File: src/rtl/gpio_pkg.sv
// gpio_pkg
// Shared constants for the GPIO pad controller slice.
//   NPIN_DEF    : default number of pads in a bank
//   CW_DEF      : default width of the debounce cycle counter
//   SYNC_STAGES : flops in the pad readback synchronizer
package gpio_pkg;

    localparam int NPIN_DEF    = 8;
    localparam int CW_DEF      = 16;
    localparam int SYNC_STAGES = 2;

endpackage

File: src/rtl/gpio_pin_filter.sv
// gpio_pin_filter
// Input side of a single pad: synchronizer, debounce filter, edge pulses and
// sticky edge-interrupt pending flag.
// Ports:
//   clk_i, rstn_i   clock, asynchronous active-low reset
//   pad_o_i         asynchronous pad readback
//   deb_cycles_i    debounce length in cycles (0 = no filtering)
//   irq_rise_en_i   capture rise pulses into the pending flag
//   irq_fall_en_i   capture fall pulses into the pending flag
//   irq_clr_i       write-1-to-clear of the pending flag
//   in_val_o        filtered level
//   rise_o, fall_o  one-cycle pulses on filtered edges
//   irq_pend_o      sticky pending flag
module gpio_pin_filter
    import gpio_pkg::*;
#(
    parameter int CW = CW_DEF
) (
    input  logic          clk_i,
    input  logic          rstn_i,
    input  logic          pad_o_i,
    input  logic [CW-1:0] deb_cycles_i,
    input  logic          irq_rise_en_i,
    input  logic          irq_fall_en_i,
    input  logic          irq_clr_i,
    output logic          in_val_o,
    output logic          rise_o,
    output logic          fall_o,
    output logic          irq_pend_o
);

    logic [SYNC_STAGES-1:0] sync_p;
    logic                   sync_lvl;
    logic [CW-1:0]          cnt;
    logic                   differs;
    logic                   accept;
    logic                   irq_set;

    // Counter stops at all-ones so a very long deb_cycles_i never wraps back
    // below the threshold.
    function automatic logic [CW-1:0] sat_inc(input logic [CW-1:0] v);
        sat_inc = (v == {CW{1'b1}}) ? v : v + 1'b1;
    endfunction

    assign sync_lvl = sync_p[SYNC_STAGES-1];
    assign differs  = (sync_lvl != in_val_o);
    // >= rather than == so lowering the threshold mid-count takes effect on
    // the very next cycle.
    assign accept   = differs && (cnt >= deb_cycles_i);
    assign irq_set  = (rise_o & irq_rise_en_i) | (fall_o & irq_fall_en_i);

    // Stage: synchronizer
    always_ff @(posedge clk_i or negedge rstn_i) begin
        if (!rstn_i) begin
            sync_p <= '0;
        end else begin
            sync_p <= {sync_p[SYNC_STAGES-2:0], pad_o_i};
        end
    end

    // Stage: debounce, filtered level and edge pulses
    always_ff @(posedge clk_i or negedge rstn_i) begin
        if (!rstn_i) begin
            cnt      <= '0;
            in_val_o <= 1'b0;
            rise_o   <= 1'b0;
            fall_o   <= 1'b0;
        end else begin
            rise_o <= accept &  sync_lvl;
            fall_o <= accept & ~sync_lvl;
            if (!differs) begin
                cnt <= '0;
            end else if (accept) begin
                in_val_o <= sync_lvl;
                cnt      <= '0;
            end else begin
                cnt <= sat_inc(cnt);
            end
        end
    end

    // Stage: interrupt pending (set beats clear)
    always_ff @(posedge clk_i or negedge rstn_i) begin
        if (!rstn_i) begin
            irq_pend_o <= 1'b0;
        end else if (irq_set) begin
            irq_pend_o <= 1'b1;
        end else if (irq_clr_i) begin
            irq_pend_o <= 1'b0;
        end
    end

endmodule

File: src/rtl/gpio_pad_ctrl.sv
// gpio_pad_ctrl
// Core-side controller for a bank of bidirectional pads. Drives the tristate
// buffer I/T inputs (push-pull or open-drain per pin) and filters the pad
// readback into levels, edge pulses and a maskable sticky interrupt.
// Ports:
//   clk_i, rstn_i                 clock, asynchronous active-low reset
//   out_val_i, out_en_i           requested output level / enable per pin
//   od_mode_i                     1 = open-drain, 0 = push-pull
//   pad_i_o, pad_t_o              pad buffer I and T (1 = high-Z), registered
//   pad_o_i                       asynchronous pad readback
//   deb_cycles_i                  debounce length (0 = no filtering)
//   in_val_o, rise_o, fall_o      filtered level and edge pulses
//   irq_rise_en_i, irq_fall_en_i  edge interrupt enables
//   irq_clr_i                     write-1-to-clear of pending flags
//   irq_pend_o, irq_o             pending flags and their OR
module gpio_pad_ctrl
    import gpio_pkg::*;
#(
    parameter int NPIN = NPIN_DEF,
    parameter int CW   = CW_DEF
) (
    input  logic            clk_i,
    input  logic            rstn_i,
    input  logic [NPIN-1:0] out_val_i,
    input  logic [NPIN-1:0] out_en_i,
    input  logic [NPIN-1:0] od_mode_i,
    output logic [NPIN-1:0] pad_i_o,
    output logic [NPIN-1:0] pad_t_o,
    input  logic [NPIN-1:0] pad_o_i,
    input  logic [CW-1:0]   deb_cycles_i,
    output logic [NPIN-1:0] in_val_o,
    output logic [NPIN-1:0] rise_o,
    output logic [NPIN-1:0] fall_o,
    input  logic [NPIN-1:0] irq_rise_en_i,
    input  logic [NPIN-1:0] irq_fall_en_i,
    input  logic [NPIN-1:0] irq_clr_i,
    output logic [NPIN-1:0] irq_pend_o,
    output logic            irq_o
);

    logic [NPIN-1:0] pad_i_nxt;
    logic [NPIN-1:0] pad_t_nxt;

    // Open-drain pins never drive high: I is held at 0 and only T toggles.
    always_comb begin
        pad_i_nxt = out_val_i & ~od_mode_i;
        pad_t_nxt = (~od_mode_i & ~out_en_i) |
                    ( od_mode_i & ~(out_en_i & ~out_val_i));
    end

    // Stage: output register
    always_ff @(posedge clk_i or negedge rstn_i) begin
        if (!rstn_i) begin
            pad_i_o <= '0;
            pad_t_o <= '1;
        end else begin
            pad_i_o <= pad_i_nxt;
            pad_t_o <= pad_t_nxt;
        end
    end

    for (genvar g = 0; g < NPIN; g++) begin : g_pin
        gpio_pin_filter #(.CW(CW)) u_filt (
            .clk_i         (clk_i),
            .rstn_i        (rstn_i),
            .pad_o_i       (pad_o_i[g]),
            .deb_cycles_i  (deb_cycles_i),
            .irq_rise_en_i (irq_rise_en_i[g]),
            .irq_fall_en_i (irq_fall_en_i[g]),
            .irq_clr_i     (irq_clr_i[g]),
            .in_val_o      (in_val_o[g]),
            .rise_o        (rise_o[g]),
            .fall_o        (fall_o[g]),
            .irq_pend_o    (irq_pend_o[g])
        );
    end

    assign irq_o = |irq_pend_o;

endmodule

File: config.mk
export PLATFORM = ihp-sg13g2
export DESIGN_NAME = gpio_pad_ctrl
export DESIGN_NICKNAME = d
export VERILOG_FILES = /design/src/rtl/gpio_pkg.sv /design/src/rtl/gpio_pin_filter.sv /design/src/rtl/gpio_pad_ctrl.sv
export SDC_FILE = /design/constraint.sdc
export NUM_CORES = 1
export LEC_CHECK = 0
export ABC_AREA = 1
export BUFFER_PORTS_ARGS = -buffer_cell sg13g2_buf_2
export CELL_PAD_IN_SITES_DETAIL_PLACEMENT = 1
export CELL_PAD_IN_SITES_GLOBAL_PLACEMENT = 1
export CORE_ASPECT_RATIO = 1.2
export CORE_MARGIN = 20
export CORE_UTILIZATION = 43
export CTS_BUF_LIST = sg13g2_buf_8
export DETAILED_ROUTE_END_ITERATION = 10
export PLACE_DENSITY_LB_ADDON = 0.08
export SYNTH_ARGS = -nofsm -noshare
export SYNTH_HDL_FRONTEND = slang
export SYNTH_SLANG_ARGS = --single-unit
export TNS_END_PERCENT = 20
File: constraint.sdc
create_clock -name clk_i -period 1.3 [get_ports clk_i]
set_input_delay 0.065 -clock clk_i [delete_from_list [all_inputs] [get_ports clk_i]]
set_output_delay 0.065 -clock clk_i [all_outputs]
set_load 0.05 [all_outputs]
==> flow_summary.json, run 1 <==
{
  "first_global_vias": 10232,
  "io_pins": 123,
  "fin_crit_ns": 1.44,
  "synth_cells": 1284,
  "worstSetupPathType": "register to register",
  "max_stage_delay_ns": 0.19,
  "path_clk_slew_ns": 0.03,
  "grt_pass1_wl_um": 64000,
  "endpoint_kind": "register",
  "via_per_inst": 5.33,
  "start_kind": "register",
  "crit_cells": 13,
  "routed_wl_um": 41000,
  "place.gp.congestion": 0.554,
  "cp_data_arrival_time_ns": 1.62,
  "rrSetupSlack_ns": -0.14,
  "status": "finished with violations",
  "violations": "fanout limit, setup timing",
  "setup_viol": 47,
  "timing.final.max_slew_violations": 0,
  "power_density_nw_per_um2": 540,
  "hpwl_um": 30600,
  "htreeDepth": 5,
  "intPower_w": 0.0113,
  "cp-endpoint": "g_pin[2].u_filt.cnt[13]",
  "fin_util": 0.582,
  "avgSynthCellArea_um2": 14.7,
  "chipHeight_um": 270,
  "max_freq_mhz": 693,
  "finalHoldViolations": 0,
  "synth-seq-cells": 192,
  "seq_power_share": 0.599,
  "wl_per_cell_um": 23.0,
  "die_area_um2": 62500,
  "yosysWarnings": 1,
  "wl_metal3_um": 16500,
  "wl_metal4_um": 753,
  "yosys.area.top_type": "dfrbpq_1",
  "final.period_utilization": 1.11,
  "timing.rr.start": "g_pin[2].u_filt.cnt[1]",
  "syn-num-nets": 1358,
  "io_buffers": 122,
  "worst-path-buf-inv": 1,
  "yosysUniqueCellTypes": 30,
  "yosysSeqAreaShare": 0.497,
  "globalRoute.totalOverflow": 0,
  "track_usage": 0.0857,
  "min_path_type": "input pin to async pin",
  "setup_ws_ns": -0.143,
  "cts_sinks": 192,
  "cp_max_fo": 3,
  "start_util": 0.437,
  "antenna_found_initial": 0,
  "drtIter0Drc": 335,
  "p_leak_nw": 1120,
  "vias": 9488,
  "grt_start_max_net_pins": 17,
  "wl_metal2_um": 23700,
  "worst_slew_pin_slew_ns": 0.267,
  "antennaDiodeCount": 0,
  "fillers": 2946,
  "drive_above_1_share": 0.288,
  "relSlewSlack": 0.894,
  "finClkSkew_ns": 0.00770,
  "core_area_um2": 43300,
  "nWellTaps": 0,
  "yosysMostFrequentCell": "nand2_1",
  "crit_chain": "nand2_2, nor2b_2, nand2_2, nor2_2, nand3_1, nor2b_2, nand2_2, nor2b_2, nand4_1, buf_1, nand2_1, nand2_1, nor2_1",
  "crit-reg2reg-capture": "g_pin[2].u_filt.cnt[13]",
  "max-clock-path-buffers": 3,
  "crit_start": "g_pin[2].u_filt.cnt[1]",
  "rsz0062_at_grt": "true",
  "fin_hold_ws_ns": 0.178,
  "maxCapViolCount": 0,
  "synth_area_um2": 18900,
  "syn_to_final_growth_pct": 33.1,
  "synthTopCellsByCount": "215 x nand2_1, 192 x dfrbpq_1, 188 x nor2_1",
  "p_comb_frac": 0.073,
  "crit_required_ns": 1.48,
  "yosys.area.top_type_share": 0.497,
  "drc_errors": 0,
  "r2r_cells": 13,
  "row_count": 60,
  "cp_slowest_cell": "dfrbpq_2",
  "swShare": 0.166,
  "root_buffer": "buf_8",
  "drv_fanout": 1,
  "p_sw_w": 0.00226,
  "ant_nets": 0,
  "p_clk_frac": 0.328,
  "nNetsFinal": 1854,
  "synth-main-ff-cell": "dfrbpq_1",
  "synthTopCellsByArea": "dfrbpq_1 50%, nand2_1 8.2%, nor2_1 7.2%, xnor2_1 5.9%, inv_1 4.4%",
  "cts_tree": "built",
  "cpLargestDelayFamily": "simple AND/OR/NAND/NOR gates",
  "die_width_um": 232,
  "dr.pass1.iters": 5,
  "insertion_delay_ns": 0.31,
  "irDropWorstVdd_v": 0.0260,
  "numCtsBuffers": 49
}
[kinds of logic after synthesis]
group	Yosys count	synth area share
AO/OA/AOI/OAI	144	0.0769
buffers and inverters	231	0.0818
AND/OR/NAND/NOR	626	0.275
XOR/XNOR	91	0.0698
flip-flops	192	0.497
[routing by layer]
| layer | vias up | share of wire | global-route usage |
|---|---|---|---|
| Metal1 | 5191 | - | - |
| Metal2 | 4195 | 0.58 | 0.226 |
| Metal3 | 102 | 0.40 | 0.128 |
| Metal4 | 0 | 0.018 | 0 |
| Metal5 | - | 0 | 0 |
[power groups by stage]
stage	registers [W]	clock network, W	logic, W
2_1_floorplan	0.00823	0	0.000334
3_3_place_gp	0.00820	0	0.000785
3_5_place_dp	0.00821	0	0.000805
4_1_cts	0.00814	0.00453	0.000941
5_1_grt	0.00815	0.00477	0.00109
6_report	0.00815	0.00446	0.000995
[worst min path at each step]
stage	to	cells past startpoint
finish	g_pin[6].u_filt.in_val_o	2
global route	g_pin[1].u_filt.sync_p[0]	2
CTS	g_pin[6].u_filt.in_val_o	2
detailed placement	g_pin[2].u_filt.sync_p[0]	1
global placement	g_pin[2].u_filt.sync_p[0]	1
floorplan	g_pin[0].u_filt.sync_p[0]	0
[sequential cells by signal, summed over array words and instances, names as in the netlist]
name                     cells
g_pin.u_filt.cnt           128
g_pin.u_filt.fall_o          8
g_pin.u_filt.in_val_o        8
g_pin.u_filt.irq_pend_o      8
g_pin.u_filt.rise_o          8
g_pin.u_filt.sync_p         16
pad_i_o                      8
pad_t_o                      8
[layout by cell type, fill, tap and decap left out, types with 16 or more instances in the layout]
cell and count:
nor2_2 72, o21ai_1 28, buf_1 241, nand2_1 139
nor3_2 16, nor2b_1 48, inv_1 145, a21oi_1 44
dlygate4sd3_1 56, a22oi_1 60, buf_8 65, nor2_1 139
nand2b_1 17, dfrbpq_1 171, dfrbpq_2 21, nand2_2 103
nand3_1 35, buf_2 184, xnor2_1 77
[layout make-up]
| class | count | area [um^2] | area share |
|---|---|---|---|
| Clock inverter | 1 | 5.44 | 0.000216 |
| Timing Repair Buffer | 516 | 5140 | 0.204 |
| Multi-Input combinational cell | 861 | 8540 | 0.339 |
| Inverter | 160 | 911 | 0.0361 |
| Sequential cell | 192 | 9440 | 0.375 |
| Clock buffer | 49 | 1160 | 0.0459 |
[worst reg2reg max path, stage delays in order (launching register included)]
cell	delay, ns
dfrbpq_2	0.19
nand2_2	0.05
nor2b_2	0.08
nand2_2	0.07
nor2_2	0.08
nand3_1	0.12
nor2b_2	0.09
nand2_2	0.07
nor2b_2	0.08
nand4_1	0.17
buf_1	0.11
nand2_1	0.04
nand2_1	0.09
nor2_1	0.07
[metrics by stage]
| step | instances | cell area, um^2 | TNS [ns] | setup slack [ns] | power [W] |
|---|---|---|---|---|---|
| floorplan | 1284 | 18900 | -0.766 | -0.0745 | 0.00857 |
| global placement | 1602 | 21700 | -12.71 | -0.219 | 0.00899 |
| global route | 1779 | 25200 | -17.27 | -0.283 | 0.0140 |
| CTS | 1742 | 24400 | -4.81 | -0.127 | 0.0136 |
| finish | 1779 | 25200 | -2.83 | -0.143 | 0.0136 |
| detailed placement | 1602 | 21700 | -18.14 | -0.260 | 0.00901 |
[what timing repair did]
action                                 4_1_cts  5_1_grt
endpoints found under the hold margin       32        0
gates resized for setup                     91      111
pin swaps                                   23       42
setup endpoints to repair                  132      147
setup buffers                               36       41
hold buffers                                56        0
Note: power is estimated with default switching activity, not from simulation.
==> run 2: changes to the inputs <==
--- a/config.mk
+++ b/config.mk
@@ -10,7 +10,7 @@
 export CELL_PAD_IN_SITES_DETAIL_PLACEMENT = 1
 export CELL_PAD_IN_SITES_GLOBAL_PLACEMENT = 1
 export CORE_ASPECT_RATIO = 1.2
-export CORE_MARGIN = 20
+export CORE_MARGIN = 24
 export CORE_UTILIZATION = 43
 export CTS_BUF_LIST = sg13g2_buf_8
 export DETAILED_ROUTE_END_ITERATION = 10
==> flow_summary.json, run 2 (synthesized netlist as in run 1, its figures left out) <==
{
  "core_area_um2": 43400,
  "nWellTaps": 0,
  "globalRoute.totalOverflow": 0,
  "via_per_inst": 5.40,
  "io_buffers": 122,
  "hpwl_um": 31500,
  "placed_area_um2": 21900,
  "max-clock-path-buffers": 3,
  "top_regs": "g_pin.u_filt.cnt x128, g_pin.u_filt.sync_p x16",
  "grt_pass1_wl_um": 67000,
  "finalHoldViolations": 0,
  "status": "finished with violations",
  "layout_commonest_cell": "buf_1",
  "maxCapViolCount": 0,
  "grt_start_max_net_pins": 17,
  "worst_slew_pin_slew_ns": 0.268,
  "crit_start": "g_pin[6].u_filt.cnt[0]",
  "min_path_type": "register to register",
  "min_to": "g_pin[7].u_filt.sync_p[1]",
  "rrSetupSlack_ns": -0.18,
  "cts_sinks": 192,
  "worstSetupPathType": "register to register",
  "ant_nets": 0,
  "finClkSkew_ns": 0.00556,
  "start_kind": "register",
  "max_freq_mhz": 674,
  "p_leak_nw": 1090,
  "chipHeight_um": 278,
  "vias": 9771,
  "irDropWorstVdd_v": 0.0151,
  "io_pins": 123,
  "final.period_utilization": 1.14,
  "htreeDepth": 5,
  "insertion_delay_ns": 0.31,
  "wl_per_cell_um": 24.0,
  "first_global_vias": 10485,
  "power_density_nw_per_um2": 530,
  "nNetsFinal": 1886,
  "violations": "fanout limit, setup timing",
  "drive_above_1_share": 0.310,
  "setup_ws_ns": -0.184,
  "dr.pass1.iters": 4,
  "mostFrequentLayoutCells": "255 x buf_1, 187 x buf_2, 169 x dfrbpq_1, 144 x inv_1, 127 x nand2_1",
  "rsz0062_at_grt": "true",
  "hp-start": "g_pin[7].u_filt.sync_p[0]",
  "whs_path_depth": 0,
  "relSlewSlack": 0.893,
  "drtIter0Drc": 401,
  "die_width_um": 240,
  "antenna_found_initial": 0,
  "fin_util": 0.594,
  "cp_data_arrival_time_ns": 1.68,
  "root_buffer": "buf_8",
  "crit-reg2reg-capture": "g_pin[6].u_filt.cnt[12]",
  "path_clk_slew_ns": 0.03,
  "largest_reg_flops": 128,
  "antennaDiodeCount": 0,
  "setup_viol": 94,
  "drc_errors": 0,
  "final_area_um2": 25800,
  "fin_crit_ns": 1.48,
  "die_area_um2": 66600,
  "crit_required_ns": 1.50,
  "row_count": 60,
  "routed_wl_um": 43400,
  "regMostFlops": "g_pin.u_filt.cnt",
  "endpoint_kind": "register",
  "drv_fanout": 1,
  "track_usage": 0.0841,
  "cp_max_fo": 3,
  "start_util": 0.436,
  "numCtsBuffers": 49,
  "cts_tree": "built",
  "r2r_cells": 13,
  "timing.rr.start": "g_pin[6].u_filt.cnt[0]",
  "tns_ns": -5.40,
  "timing.final.max_slew_violations": 0,
  "place.gp.congestion": 0.531,
  "syn_to_final_growth_pct": 36.3
}
## run 2: cell count changes in the layout (fill, tap and decap cells not counted), moves of 10 or more
cell     delta
buf_8      +10
nor2_1     -13
nand2_1    -12
nand2_2    +12
nor2_2     +13
buf_1      +14
## run 2: layout make-up
| cell class | instances | area, um^2 |
|---|---|---|
| Fill cell | 2956 | 17600 |
| Sequential cell | 192 | 9450 |
| Multi-Input combinational cell | 861 | 8660 |
| Timing Repair Buffer | 548 | 5610 |
| Clock buffer | 49 | 1160 |
| Inverter | 160 | 916 |
| Clock inverter | 1 | 5.44 |
## run 2: timing repair
item | CTS | global route
setup buffers | 73 | 47
endpoints found under the hold margin | 34 | 0
endpoints found under the setup margin | 134 | 149
hold buffers | 57 | 0
pin swaps | 27 | 53
gates resized for setup | 107 | 145
## run 2: worst max path at each step
stage | endpoint | slack [ns] | cells after the start
2_1_floorplan | g_pin[4].u_filt.cnt[14] | -0.07 | 13
3_3_place_gp | g_pin[1].u_filt.cnt[11] | -0.18 | 17
3_5_place_dp | g_pin[1].u_filt.cnt[11] | -0.23 | 17
4_1_cts | g_pin[4].u_filt.cnt[14] | -0.12 | 12
5_1_grt | g_pin[6].u_filt.cnt[15] | -0.28 | 13
6_report | g_pin[6].u_filt.cnt[12] | -0.18 | 13
## run 2: per-stage QoR
stage / setup WS, ns / hold WS [ns] / total power, W / instances
detailed placement: -0.232 / 0.157 / 0.00904 / 1600
finish: -0.184 / 0.192 / 0.0137 / 1811
global placement: -0.182 / 0.156 / 0.00902 / 1600
global route: -0.280 / 0.182 / 0.0141 / 1811
floorplan: -0.0745 / 0.0972 / 0.00857 / 1284
CTS: -0.117 / 0.192 / 0.0137 / 1780
## run 2: power breakdown
part	total [W]	switching, W	internal [W]
sequential	0.00815	0.0000443	0.00811
combinational	0.00105	0.000543	0.000506
clock	0.00447	0.00170	0.00276
## run 2: metal layers
layer	track usage	vias to the layer above	wire, um
Metal3	0.123	114	17100
Metal4	0.00124	0	1040
Metal5	0	-	0
Metal1	-	5255	-
Metal2	0.223	4402	25200
## run 2: worst max-delay path: stages (launching register included)
cell and delay [ns]:
dfrbpq_2 0.20, nand2_2 0.06, nor2_2 0.08, nand2_2 0.08
nor2_2 0.09, nand3_1 0.13, nor2b_2 0.10, nand2_2 0.07
nor2b_2 0.09, nand4_1 0.14, buf_1 0.11, buf_1 0.08
and2_1 0.08, nor2b_1 0.07
==> run 3: changes to the inputs <==
--- a/config.mk
+++ b/config.mk
@@ -14,7 +14,8 @@
 export CORE_UTILIZATION = 43
 export CTS_BUF_LIST = sg13g2_buf_8
 export DETAILED_ROUTE_END_ITERATION = 10
-export PLACE_DENSITY_LB_ADDON = 0.08
+export PLACE_DENSITY_LB_ADDON = 0.1
+export REMOVE_ABC_BUFFERS = 1
 export SYNTH_ARGS = -nofsm -noshare
 export SYNTH_HDL_FRONTEND = slang
 export SYNTH_SLANG_ARGS = --single-unit
==> flow_summary.json, run 3 (synthesized netlist as in run 1, its figures left out) <==
{
  "status": "finished with violations",
  "violations": "fanout limit, setup timing",
  "cp_data_arrival_time_ns": 1.77,
  "fin_crit_ns": 1.58,
  "die_width_um": 240,
  "hpwl_um": 31700,
  "antenna_found_initial": 0,
  "relSlewSlack": 0.905,
  "fin_hold_ws_ns": 0.191,
  "drtIter0Drc": 449,
  "endpoint_kind": "register",
  "fin_util": 0.594,
  "syn_to_final_growth_pct": 36.3,
  "max_freq_mhz": 631,
  "final_area_um2": 25800,
  "timing.final.max_slew_violations": 0,
  "p_clk_frac": 0.325,
  "tns_ns": -5.61,
  "vias": 9693,
  "row_count": 60,
  "power_density_nw_per_um2": 530,
  "globalRoute.totalOverflow": 0,
  "grt_start_max_net_pins": 17,
  "place.gp.congestion": 0.519,
  "io_pins": 123,
  "drive_above_1_share": 0.302,
  "swShare": 0.167,
  "seq_power_share": 0.596,
  "largest_reg_flops": 128,
  "drc_errors": 0,
  "nWellTaps": 0,
  "die_area_um2": 66600,
  "p_leak_nw": 1090,
  "wl_per_cell_um": 24.5,
  "start_kind": "register",
  "track_usage": 0.0846,
  "max-clock-path-buffers": 3,
  "crit_required_ns": 1.49,
  "fillers": 2962,
  "irDropWorstVdd_v": 0.0106,
  "chipHeight_um": 278,
  "dr.pass1.iters": 5,
  "whs_path_depth": 0,
  "worst_slew_pin_slew_ns": 0.239,
  "core_area_um2": 43400,
  "grt_pass1_wl_um": 67000,
  "rsz0062_at_grt": "true",
  "final_cells": 1800,
  "numCtsBuffers": 49,
  "worstSetupPathType": "register to register",
  "min_path_type": "register to register",
  "placed_area_um2": 22000,
  "antennaDiodeCount": 0,
  "maxCapViolCount": 0,
  "p_comb_frac": 0.079,
  "cp_max_fo": 3,
  "layout_commonest_cell": "buf_1",
  "drv_fanout": 1,
  "intPower_w": 0.0114,
  "nNetsFinal": 1876,
  "setup_ws_ns": -0.284,
  "finalHoldViolations": 0,
  "first_global_vias": 9930,
  "insertion_delay_ns": 0.31,
  "io_buffers": 122,
  "p_sw_w": 0.00229,
  "regMostFlops": "g_pin.u_filt.cnt",
  "path_clk_slew_ns": 0.03,
  "root_buffer": "buf_8",
  "finClkSkew_ns": 0.00994,
  "htreeDepth": 5,
  "top_regs": "g_pin.u_filt.cnt x128, g_pin.u_filt.sync_p x16",
  "mostFrequentLayoutCells": "267 x buf_1, 170 x dfrbpq_1, 163 x buf_2, 141 x inv_1, 135 x nand2_1",
  "start_util": 0.436,
  "setup_viol": 78,
  "via_per_inst": 5.39,
  "final.period_utilization": 1.22,
  "placed_cells": 1603,
  "routed_wl_um": 44100,
  "cts_sinks": 192,
  "cts_tree": "built",
  "ant_nets": 0,
  "r2r_cells": 17
}
==> run 3: cell count changes in the layout (fill, tap and decap cells not counted), sizes merged <==
cell,delta
buf,-10
inv,-1
==> run 3: power by group through the flow <==
stage / registers, W / logic (W) / clock network [W]
final: 0.00816 / 0.00108 / 0.00445
after global routing: 0.00816 / 0.00118 / 0.00480
after CTS: 0.00815 / 0.000976 / 0.00454
after detailed placement: 0.00821 / 0.000835 / 0
after global placement: 0.00820 / 0.000808 / 0
after floorplan: 0.00823 / 0.000273 / 0
==> run 3: what timing repair did <==
action / 4_1_cts / 5_1_grt
setup buffers: 52 / 46
hold buffers: 57 / 0
pin swaps: 19 / 43
gates cloned: 0 / 0
endpoints found under the setup margin: 141 / 150
resized for setup: 112 / 136
hold endpoints to repair: 34 / 0
==> run 3: final timing paths <==
path	endpoint	from	slack (ns)
hold reg to reg	g_pin[2].u_filt.sync_p[1]	g_pin[2].u_filt.sync_p[0]	0.19
setup / recovery	g_pin[1].u_filt.cnt[2]	g_pin[1].u_filt.cnt[1]	-0.28
hold / removal	g_pin[2].u_filt.sync_p[1]	g_pin[2].u_filt.sync_p[0]	0.19
max in group asynchronous	g_pin[2].u_filt.cnt[4]	rstn_i	0.43
setup reg to reg	g_pin[1].u_filt.cnt[2]	g_pin[1].u_filt.cnt[1]	-0.28
min in group asynchronous	pad_t_o[7]	rstn_i	0.37
==> run 3: metrics by stage <==
step	total power (W)	worst slack, ns
after floorplan	0.00850	-0.186
after global placement	0.00901	-0.156
after detailed placement	0.00904	-0.192
after CTS	0.0137	-0.151
after global routing	0.0141	-0.363
final	0.0137	-0.284
==> run 3: layout make-up <==
class                   count  area [um^2]  share of cell area
clock buffers              49         1160              0.0448
inverters                 160          920              0.0357
multi-input cells         861         8670               0.336
flip-flops and latches    192         9450               0.366
repair buffers            538         5610               0.217
==> run 3: metal layers <==
layer,global-route usage,wire [um],up-vias
Metal3,0.118,16600,153
Metal2,0.233,26700,4309
Metal5,0,1,-
Metal4,0.000131,779,2
Metal1,-,-,5229
==> run 3: worst max-delay path: stages, from the launching register on <==
cell	delay, ns
dfrbpq_2	0.20
nand2_2	0.06
buf_1	0.08
buf_1	0.07
buf_1	0.06
buf_1	0.07
buf_1	0.07
buf_1	0.07
buf_1	0.06
buf_1	0.06
buf_1	0.07
buf_1	0.07
buf_1	0.07
buf_1	0.07
buf_1	0.08
buf_1	0.07
xnor2_1	0.13
nor2_2	0.08
